$ cat src/rtl/mem_arbiter.sv
// Two-requester round-robin arbiter for the 64x32 data memory, with a
// sequencer that sweeps zeros through the whole array on init_start.
module mem_arbiter (
  input  logic             clk,
  input  logic             reset,
  input  logic [1:0]       req_valid,
  input  logic [1:0]       req_we,
  input  logic [1:0][5:0]  req_addr,
  input  logic [1:0][31:0] req_wdata,
  output logic [1:0]       req_ready,
  output logic [1:0]       resp_valid,
  output logic [31:0]      resp_rdata,
  input  logic             init_start,
  output logic             init_busy,
  output logic             mem_w_en,
  output logic [5:0]       mem_addr,
  output logic [31:0]      mem_w_data,
  input  logic [31:0]      mem_r_data
);

  typedef enum logic {IDLE, CLEAR} state_t;

  state_t      state_q, state_d;
  logic [5:0]  cnt_q, cnt_d;
  logic        last_grant_q, last_grant_d;
  logic [1:0]  resp_valid_q, resp_valid_d;
  logic [31:0] resp_rdata_q, resp_rdata_d;

  logic        gnt;
  logic        accept;

  always_comb begin
    // Tie goes to whoever did not win last; otherwise the lone requester.
    if (&req_valid) gnt = ~last_grant_q;
    else            gnt = ~req_valid[0];

    accept       = (state_q == IDLE) && !init_start && (|req_valid);
    req_ready    = 2'b00;
    if (accept) req_ready[gnt] = 1'b1;

    mem_w_en     = 1'b0;
    mem_addr     = 6'd0;
    mem_w_data   = 32'd0;
    state_d      = state_q;
    cnt_d        = cnt_q;
    last_grant_d = last_grant_q;
    resp_valid_d = 2'b00;
    resp_rdata_d = resp_rdata_q;

    case (state_q)
      IDLE: begin
        if (init_start) begin
          state_d = CLEAR;
          cnt_d   = 6'd0;
        end else if (accept) begin
          mem_w_en             = req_we[gnt];
          mem_addr             = req_addr[gnt];
          mem_w_data           = req_we[gnt] ? req_wdata[gnt] : 32'd0;
          last_grant_d         = gnt;
          resp_valid_d[gnt]    = 1'b1;
          if (!req_we[gnt]) resp_rdata_d = mem_r_data;
        end
      end
      CLEAR: begin
        mem_w_en   = 1'b1;
        mem_addr   = cnt_q;
        mem_w_data = 32'd0;
        // Counter wraps 63->0 on exit so the next sweep starts at 0.
        cnt_d      = cnt_q + 6'd1;
        if (cnt_q == 6'd63) state_d = IDLE;
      end
      default: state_d = IDLE;
    endcase
  end

  always_ff @(posedge clk) begin
    if (reset) begin
      state_q      <= IDLE;
      cnt_q        <= 6'd0;
      last_grant_q <= 1'b1;
      resp_valid_q <= 2'b00;
      resp_rdata_q <= 32'd0;
    end else begin
      state_q      <= state_d;
      cnt_q        <= cnt_d;
      last_grant_q <= last_grant_d;
      resp_valid_q <= resp_valid_d;
      resp_rdata_q <= resp_rdata_d;
    end
  end

  assign resp_valid = resp_valid_q;
  assign resp_rdata = resp_rdata_q;
  assign init_busy  = (state_q == CLEAR);

endmodule

$ cat config.mk
export PLATFORM = ihp-sg13g2
export DESIGN_NAME = mem_arbiter
export DESIGN_NICKNAME = d
export VERILOG_FILES = /design/src/rtl/mem_arbiter.sv
export SDC_FILE = /design/constraint.sdc
export NUM_CORES = 1
export LEC_CHECK = 0
export ABC_AREA = 0
export BUFFER_PORTS_ARGS = -buffer_cell sg13g2_buf_2
export CAP_MARGIN = 10
export CORE_UTILIZATION = 49
export CTS_CLUSTER_SIZE = 6
export DETAILED_ROUTE_END_ITERATION = 10
export PLACE_DENSITY_LB_ADDON = 0.25
export SLEW_MARGIN = 20
export SYNTH_ARGS = -nofsm -noshare
export SYNTH_HDL_FRONTEND = slang
export SYNTH_SLANG_ARGS = --single-unit
$ cat constraint.sdc
create_clock -name clk -period 2.7 [get_ports clk]
set_input_delay 0.54 -clock clk [delete_from_list [all_inputs] [get_ports clk]]
set_output_delay 0.54 -clock clk [all_outputs]
set_load 0.02 [all_outputs]
==> results of run 1 <==
-- cells by family (layout without fill, tap and decap cells) --
group                     after synthesis  count (layout)
muxes                                  33              33
DFF                                    42              42
buffers and inverters                  28             238
other                                   1              42
AOI/OAI and AO/OA                      53              53
and+or+nand+nor                       168             168
xor gates and xnor gates                1               1
-- area by class of cell --
cell class	instances	area, sq um
Fill cell	465	2330
Clock inverter	6	32.7
Sequential cell	42	2060
Multi-Input combinational cell	255	2520
Clock buffer	9	131
Timing Repair Buffer	221	1960
Inverter	2	10.9
Tie cell	42	305
-- synth_stat cells (2+ instances only) --
cell type / count
mux2_1: 33
nand2_1: 73
a21o_1: 2
buf_2: 3
nand3b_1: 2
a22oi_1: 5
a21oi_1: 41
inv_1: 2
buf_1: 19
nor2b_1: 66
o21ai_1: 4
nand3_1: 7
nor3_1: 2
dfrbpq_1: 42
and2_1: 4
nor2_1: 5
nand2b_1: 4
buf_8: 3
-- stage by stage --
stage | cell area (sq um) | setup WS (ns) | cells | total power, mW | hold WS (ns)
floorplan | 5150 | 0.915 | 367 | 1.03 | 0.273
global placement | 6850 | 0.534 | 562 | 1.14 | 0.292
detailed placement | 6850 | 0.497 | 562 | 1.14 | 0.306
CTS | 7020 | 0.483 | 577 | 1.41 | 0.313
global route | 7020 | 0.348 | 577 | 1.46 | 0.339
finish | 7020 | 0.474 | 577 | 1.40 | 0.320
-- critical path: cells and delay by family --
| kind | cells | cell delay [ns] |
|---|---|---|
| compound gates | 3 | 0.46 |
| simple gates | 1 | 0.23 |
| buf+inv | 4 | 0.46 |
-- per-layer routing --
metal | GRT usage | up-vias
Metal1 | - | 1560
Metal2 | 0.257 | 1239
Metal3 | 0.139 | 51
Metal4 | 0.00156 | 0
Metal5 | 0 | -
-- flip-flops by register name (all words and copies together), names as in the netlist --
| name | count |
|---|---|
| cnt_q | 6 |
| init_busy | 1 |
| last_grant_q | 1 |
| resp_rdata | 32 |
| resp_valid | 2 |
-- worst max-delay path by stage --
stage                             from  slack, ns  cells after the start              to
final                       init_start       0.47                      8   mem_w_data[4]
after global routing        init_start       0.35                      8  mem_w_data[11]
after CTS                   init_start       0.48                      8   mem_w_data[2]
after detailed placement    init_start       0.50                      8   mem_w_data[2]
after global placement      init_start       0.53                      8   mem_w_data[5]
after floorplan           req_valid[1]       0.92                      6  mem_w_data[12]
-- power by group --
part           total (mW)  switching [mW]  internal (mW)
Clock               0.270           0.141          0.129
Sequential          0.880         0.00889          0.871
Combinational       0.254           0.126          0.128
==> impl_metrics.ini, run 1 <==
[outcome]
status = finished, final reports clean

[critical_path]
cp.arrival_ns = 1.69
path_class = in2out
crit_fanout = 8
worstPathRequired_ns = 2.16
cp_slowest_stage_delay_ns = 0.23
reg2regPathDepth = 5
cp_slowest_cell = nor2_1
r2r_end = resp_rdata[22]
r2r_slack_ns = 1.03
path_cells = buf_2 > nor2_1 > o21ai_1 > a21o_1 > buf_1 > buf_1 > a21oi_1 > buf_2
crit_path_start_kind = primary input
endpoint_kind = primary output
r2r-start = init_busy

[floorplanning]
ios = 191
die_area_sq_um = 18100
num_tap_cells = 0
die_w_um = 134
core_sq_um = 9340
rows = 25
die_h_um = 134
initial_utilization = 0.519

[synth]
syn_avg_cell_area_sq_um = 14.9
synth_seq_cells = 42
synth_area_sq_um = 4850
synthTopCellsByArea = dfrbpq_1 42%, mux2_1 12%, nor2b_1 12%, nand2_1 11%, a21oi_1 7.7%
synth_xor_area_frac = 0.00299
yosysTopAreaCellShare = 0.424
seq_area_frac_synth = 0.424
synth_comb_area_leader = simple AND/OR/NAND/NOR gates
synth_top_cell_by_area = dfrbpq_1
synth_cell_types = 27
ys.flop_type = dfrbpq_1
synth-simple-area-share = 0.290
yosysWarnings = 1
synth_cells = 326
synth.area.mux_share = 0.124
synth_compound_area_frac = 0.104

[clocking]
cts_tree = done
clockRootBuffer = buf_4
cts-hold-fix-buffers = 0
cts_buffers = 9
worstSkewPairLatency_ns = 0.22
clockBufferDepth = 2
htreeDepth = 3
path_clk_slew_ns = 0.04
postCtsSetupBuffers = 0
cts-resized-gates = 0
clkSinkCount = 42

[sta]
slew_headroom = 0.746
slew_violations = 0
period_minus_slack_ns = 2.23
hold_viol = 0
finalCritPeriodShare = 0.824
setup-tns-final_ns = 0
rsz0062_at_grt = false
finalSetupViolations = 0
drv_fanout = 0
tightest_slew_ns = 0.637
worst_clock_skew_ns = 0.00533
fmax_mhz = 449

[global_routing]
grtUsageTotal = 0.0957
globalRouteOverflowTotal = 0
grt_pass1_wl_mm = 19.3
antenna_found_initial = 0
grt_max_degree = 9
grt_pass1_vias = 2894

[power_and_ir_drop]
pwr_density_cell_nw_per_um2 = 200
ir_worst_vdd_mv = 4.53
p_leak_nw = 186

[route]
wl_per_cell_um = 22.9
drt-pass1-iter-count = 4
metal4_length_um = 433
antenna_left = 0
drt-initial-drc-count = 151
num_vias = 2850
wl_metal3_mm = 5.34
wl_metal2_mm = 7.44
route.detailed.drc = 0
top_layer = Metal4
viasPerCell = 4.94
wl_mm = 13.2

[worst_hold_path]
hold_class = reg2reg
min_path_cells = 1
min-delay-start = cnt_q[5]
hold_end = init_busy

[place]
gp_congestion = 0.546
port_buffers = 190
dp_hpwl_mm = 11.5

[cells_and_area]
num_antenna_cells = 0
final_common_cell = buf_2
area_delta_synth_final_pct = 44.7
final_core_util = 0.751
final_cell_mix = 195 x buf_2, 73 x nand2_1, 66 x nor2b_1, 42 x dfrbpq_1, 42 x tiehi
layout.nets = 688
layout-drive-gt1-share = 0.357

[flow_run]
maxCapViolCount = 0
No activity file was read; power rests on OpenSTA's default activity.
==> run 2, diff against run 1 <==
--- a/config.mk
+++ b/config.mk
@@ -5,10 +5,10 @@
 export SDC_FILE = /design/constraint.sdc
 export NUM_CORES = 1
 export LEC_CHECK = 0
-export ABC_AREA = 0
+export ABC_AREA = 1
 export BUFFER_PORTS_ARGS = -buffer_cell sg13g2_buf_2
 export CAP_MARGIN = 10
-export CORE_UTILIZATION = 49
+export CORE_UTILIZATION = 41
 export CTS_CLUSTER_SIZE = 6
 export DETAILED_ROUTE_END_ITERATION = 10
 export PLACE_DENSITY_LB_ADDON = 0.25
==> constraint.sdc (replaced) <==
create_clock -name clk -period 1.83 [get_ports clk]
set_input_delay 0.366 -clock clk [delete_from_list [all_inputs] [get_ports clk]]
set_output_delay 0.366 -clock clk [all_outputs]
set_load 0.02 [all_outputs]
==> run 2 against run 1 <==
Final area grew 1.9%; clock skew is essentially flat; combinational power grew 68%; non-clock buffer count grew 9; highest routed layer unchanged; largest cell class unchanged.
==> impl_metrics.ini, run 2 <==
[route]
viasPerCell = 4.71
metal4_length_um = 348
drt-initial-drc-count = 150
route.detailed.drc = 0
wl_metal3_mm = 5.44
drt-pass1-iter-count = 4
wl_per_cell_um = 21.3
wl_mm = 14.0
wl_metal2_mm = 8.20
antenna_left = 0
num_vias = 3092

[critical_path]
crit_path_start_kind = primary input
cp_slowest_cell = buf_1
worstPathRequired_ns = 1.46
reg2regPathDepth = 10
r2r-start = last_grant_q
crit_fanout = 8
timing.critical_path.buf_inv = 5
path_cells = buf_2 > inv_1 > nand2_2 > nor2_2 > nand3_1 > buf_1 > buf_1 > a21oi_1 > buf_2
r2r_end = resp_rdata[25]
cp.arrival_ns = 1.32
endpoint_kind = primary output
path_class = in2out
r2r_slack_ns = 0.54
cp_slowest_stage_delay_ns = 0.17
critPathTopFamily = buffers and inverters

[clocking]
cts-hold-fix-buffers = 0
htreeDepth = 3
cts_tree = done
clockBufferDepth = 2
worstSkewPairLatency_ns = 0.23
clkSinkCount = 42
clockRootBuffer = buf_4
cts_buffers = 9
postCtsSetupBuffers = 0
path_clk_slew_ns = 0.04
cts-resized-gates = 0

[floorplanning]
initial_utilization = 0.425
die_area_sq_um = 20800
core_sq_um = 11500
rows = 28
die_w_um = 144
ios = 191
num_tap_cells = 0
die_h_um = 144

[cells_and_area]
area_delta_synth_final_pct = 45.7
largest_reg_flops = 32
final_cell_mix = 192 x buf_2, 119 x nand2_1, 49 x inv_1, 42 x dfrbpq_1, 42 x tiehi
num_antenna_cells = 0
final_common_cell = buf_2
seqCellArea_sq_um = 2060
layout.nets = 768
fill_cells = 691
multi_input_area_sq_um = 2360
layout-drive-gt1-share = 0.318

[place]
dp_hpwl_mm = 12.1
dp_slack_ns = 0.119
gp_congestion = 0.579
port_buffers = 190

[synth]
ys.flop_type = dfrbpq_1
synth_cell_types = 17
synth_top_cell_by_area = dfrbpq_1
synthTopCellsByArea = dfrbpq_1 42%, nand2_1 18%, a21oi_1 7.0%, nand3_1 7.0%, nor2b_1 6.1%
synth_cells = 396
yosysTopAreaCellShare = 0.419
yosysWarnings = 1
seq_area_frac_synth = 0.419
synth.most_common_cell = nand2_1
syn_avg_cell_area_sq_um = 12.4
synth_commonest_cells = 119 x nand2_1, 43 x inv_1, 42 x dfrbpq_1
synth_area_sq_um = 4910
synth_seq_cells = 42

[global_routing]
grt_use_metal3 = 0.127
top_usage_layer = Metal2
use_metal4 = 0
globalRouteOverflowTotal = 0
grtUsageTotal = 0.0904
grt_pass1_wl_mm = 21.6
grt_max_degree = 9
use_metal2 = 0.250
antenna_found_initial = 0
grt_pass1_vias = 3291

[power_and_ir_drop]
pwr_density_cell_nw_per_um2 = 300
ir_worst_vdd_mv = 13.1
power_mw = 2.14
p_leak_nw = 302

[worst_hold_path]
hold_class = reg2reg
hold_end = last_grant_q
min-delay-start = last_grant_q
min_path_cells = 2

[sta]
slew_headroom = 0.880
finalSetupViolations = 0
setup-tns-final_ns = 0
fin_ws_ns = 0.147
period_minus_slack_ns = 1.68
hold_viol = 0
finalCritPeriodShare = 0.920
drv_fanout = 0
worst_clock_skew_ns = 0.00559
rsz0062_at_grt = false
fmax_mhz = 594
tightest_slew_ns = 0.302
slew_violations = 0

[outcome]
status = finished, final reports clean

[flow_run]
maxCapViolCount = 0
[run 2: changes by cell type after synthesis, moves of 8 or more]
cell and change:
nand2_1 +46, inv_1 +41, mux2_1 -33, nor2b_1 -33, nand3_1 +31, nand2b_1 +28
buf_1 -8
[run 2: metal layers]
| layer | up-vias | share of wire |
|---|---|---|
| Metal2 | 1307 | 0.59 |
| Metal3 | 56 | 0.39 |
| Metal5 | - | 0 |
| Metal4 | 0 | 0.025 |
| Metal1 | 1729 | - |
[run 2: final cells by class]
cell class              count  area share
clock inverters             6     0.00457
tie cells                  42      0.0426
multi-input cells         283       0.330
flip-flops and latches     42       0.288
clock buffers               9      0.0183
inverters                  45      0.0348
repair buffers            230       0.282
[run 2: logic make-up after synthesis]
logic type      after synthesis  share of synthesized area
compound gates               44                     0.0824
flops                        42                      0.419
simple gates                239                      0.397
buf+inv                      70                     0.0995
other cells                   1                    0.00148
[run 2: through the flow]
step	cell area, sq um	hold slack, ns	util	std cells
floorplan	5200	0.281	-	437
global placement	6970	0.296	0.605	641
detailed placement	6980	0.298	0.605	642
CTS	7140	0.312	0.619	657
global route	7150	0.319	0.620	657
finish	7150	0.309	0.620	657
[run 2: tightest hold or removal path: cells and delay by family (launching register included)]
family | cells | cell delay [ns]
AO/OA/AOI/OAI | 1 | 0.06
buffers and inverters | 1 | 0.04
flip-flops | 1 | 0.18
[run 2: how the worst max path moves through the flow]
| stage | from | slack (ns) | to | depth (start not counted) |
|---|---|---|---|---|
| 6_report | init_start | 0.15 | mem_w_data[7] | 9 |
| 5_1_grt | last_grant_q | 0.03 | mem_w_data[21] | 9 |
| 4_1_cts | last_grant_q | 0.11 | mem_w_data[21] | 9 |
| 3_5_place_dp | init_start | 0.12 | mem_w_data[5] | 9 |
| 3_3_place_gp | init_start | 0.20 | mem_w_data[1] | 9 |
| 2_1_floorplan | init_start | 0.39 | mem_w_data[22] | 8 |
[run 2: power breakdown]
group,internal (mW),switching [mW]
registers,1.30,0.0138
logic,0.198,0.228
clock network,0.191,0.214
total,1.69,0.457
==> run 3, diff against run 2 <==
--- a/config.mk
+++ b/config.mk
@@ -8,7 +8,7 @@
 export ABC_AREA = 1
 export BUFFER_PORTS_ARGS = -buffer_cell sg13g2_buf_2
 export CAP_MARGIN = 10
-export CORE_UTILIZATION = 41
+export CORE_UTILIZATION = 49
 export CTS_CLUSTER_SIZE = 6
 export DETAILED_ROUTE_END_ITERATION = 10
 export PLACE_DENSITY_LB_ADDON = 0.25
==> constraint.sdc (replaced) <==
create_clock -name clk -period 2 [get_ports clk]
set_input_delay 0.4 -clock clk [delete_from_list [all_inputs] [get_ports clk]]
set_output_delay 0.4 -clock clk [all_outputs]
set_load 0.02 [all_outputs]
==> run 3 against run 2 <==
Count of clock-buffer cells in the layout unchanged; routed wire length decreased by 2.9%; critical endpoint is now mem_w_data[28]; largest power group unchanged; global-route usage increased by 1.0 points; combinational power decreased by 8.9%; first-iteration DRC count increased by 4.7%; flip-flop and latch count unchanged.
==> impl_metrics.ini, run 3 (synthesis results as in run 2) <==
[route]
antenna_left = 0
route.detailed.drc = 0
drt-pass1-iter-count = 4
num_vias = 3147
viasPerCell = 4.81
drt-initial-drc-count = 157
wl_mm = 13.6
wl_per_cell_um = 20.8

[power_and_ir_drop]
ir_worst_vdd_mv = 3.29
seqPwrFrac = 0.616
share_comb_of_total_power = 0.200
switching_share = 0.208
power_mw = 1.95
p_leak_nw = 196
pwr_density_cell_nw_per_um2 = 273
clockPowerShare = 0.185
p_int_mw = 1.54
net-switching-power_mw = 0.406

[floorplanning]
initial_utilization = 0.502
ios = 191
die_area_sq_um = 18200
num_tap_cells = 0
core_sq_um = 9770
die_h_um = 135
rows = 26
die_w_um = 135

[critical_path]
worstPathRequired_ns = 1.60
reg2regPathDepth = 9
r2r-start = init_busy
path_class = in2out
cp.arrival_ns = 1.40
r2r_end = resp_rdata[3]
crit_fanout = 8
worstSetupStartpoint = init_start
crit_path_start_kind = primary input
endpoint_kind = primary output
r2r_slack_ns = 0.63

[clocking]
cts-hold-fix-buffers = 0
clkSinkCount = 42
cts_tree = done
cts-resized-gates = 0
path_clk_slew_ns = 0.04
clockRootBuffer = buf_4
worstSkewPairLatency_ns = 0.22
cts_buffers = 9
htreeDepth = 3
postCtsSetupBuffers = 0
clockBufferDepth = 2

[worst_hold_path]
min_path_cells = 2
min-delay-start = last_grant_q
hold_end = last_grant_q
hold_class = reg2reg

[global_routing]
grtUsageTotal = 0.101
globalRouteOverflowTotal = 0
grt_pass1_vias = 3089
antenna_found_initial = 0
grt_max_degree = 9
grt_pass1_wl_mm = 20.3

[cells_and_area]
final_core_util = 0.731
post-route-cell-area_sq_um = 7140
multi_input_area_sq_um = 2350
layout-drive-gt1-share = 0.317
final_common_cell = buf_2
largest_reg_flops = 32
layout.nets = 765
fill_cells = 549
final_cell_mix = 190 x buf_2, 119 x nand2_1, 49 x inv_1, 42 x dfrbpq_1, 42 x tiehi
area_delta_synth_final_pct = 45.5
fin_cells = 654
num_antenna_cells = 0
seqCellArea_sq_um = 2060

[sta]
slew_headroom = 0.901
period_minus_slack_ns = 1.80
setup-tns-final_ns = 0
fmax_mhz = 555
slew_violations = 0
worst_clock_skew_ns = 0.00689
drv_fanout = 0
whs_ns = 0.313
fin_ws_ns = 0.199
finalSetupViolations = 0
tightest_slew_ns = 0.247
hold_viol = 0
rsz0062_at_grt = false
finalCritPeriodShare = 0.901

[place]
gp_congestion = 0.510
post-place-cells = 639
dp_slack_ns = 0.204
port_buffers = 190
dp_hpwl_mm = 11.8
place_area_sq_um = 6970

[flow_run]
maxCapViolCount = 0

[outcome]
status = finished, final reports clean
[run 3: cell types whose count changed in the layout (fill, tap and decap cells not counted)]
cell,delta
buf_1,-2
buf_2,-2
buf_8,+1
nor2_1,+1
nor2_2,-1
[run 3: cell type report]
type,count,area share
Sequential cell,42,0.288
Clock inverter,6,0.00458
Multi-Input combinational cell,283,0.330
Timing Repair Buffer,227,0.281
Tie cell,42,0.0427
Inverter,45,0.0348
Clock buffer,9,0.0183
[run 3: how the worst max path moves through the flow]
stage                      to  slack [ns]  cells after the start
6_report       mem_w_data[28]        0.20                      9
4_1_cts        mem_w_data[28]        0.20                      9
5_1_grt        mem_w_data[26]        0.06                      9
3_3_place_gp      mem_addr[0]        0.25                      8
2_1_floorplan  mem_w_data[22]        0.50                      8
3_5_place_dp   mem_w_data[28]        0.20                      9
[run 3: critical path: stages]
cell and delay [ns]:
buf_2 0.07, inv_1 0.05, nand2_2 0.08, nor2_1 0.14, nand3_1 0.11, buf_1 0.16, buf_1 0.17, a21oi_1 0.10
buf_2 0.12
[run 3: power by group through the flow]
stage	Combinational, mW	Clock, mW	Sequential, mW
floorplan	0.195	0	1.24
global placement	0.379	0	1.21
detailed placement	0.388	0	1.21
CTS	0.390	0.374	1.20
global route	0.428	0.410	1.20
finish	0.389	0.360	1.20
[run 3: per-layer routing]
layer / GRT usage / vias to the layer above / wire length [um]
Metal5: 0 / - / 0
Metal4: 0 / 0 / 425
Metal3: 0.138 / 95 / 5330
Metal2: 0.282 / 1331 / 7830
Metal1: - / 1721 / -
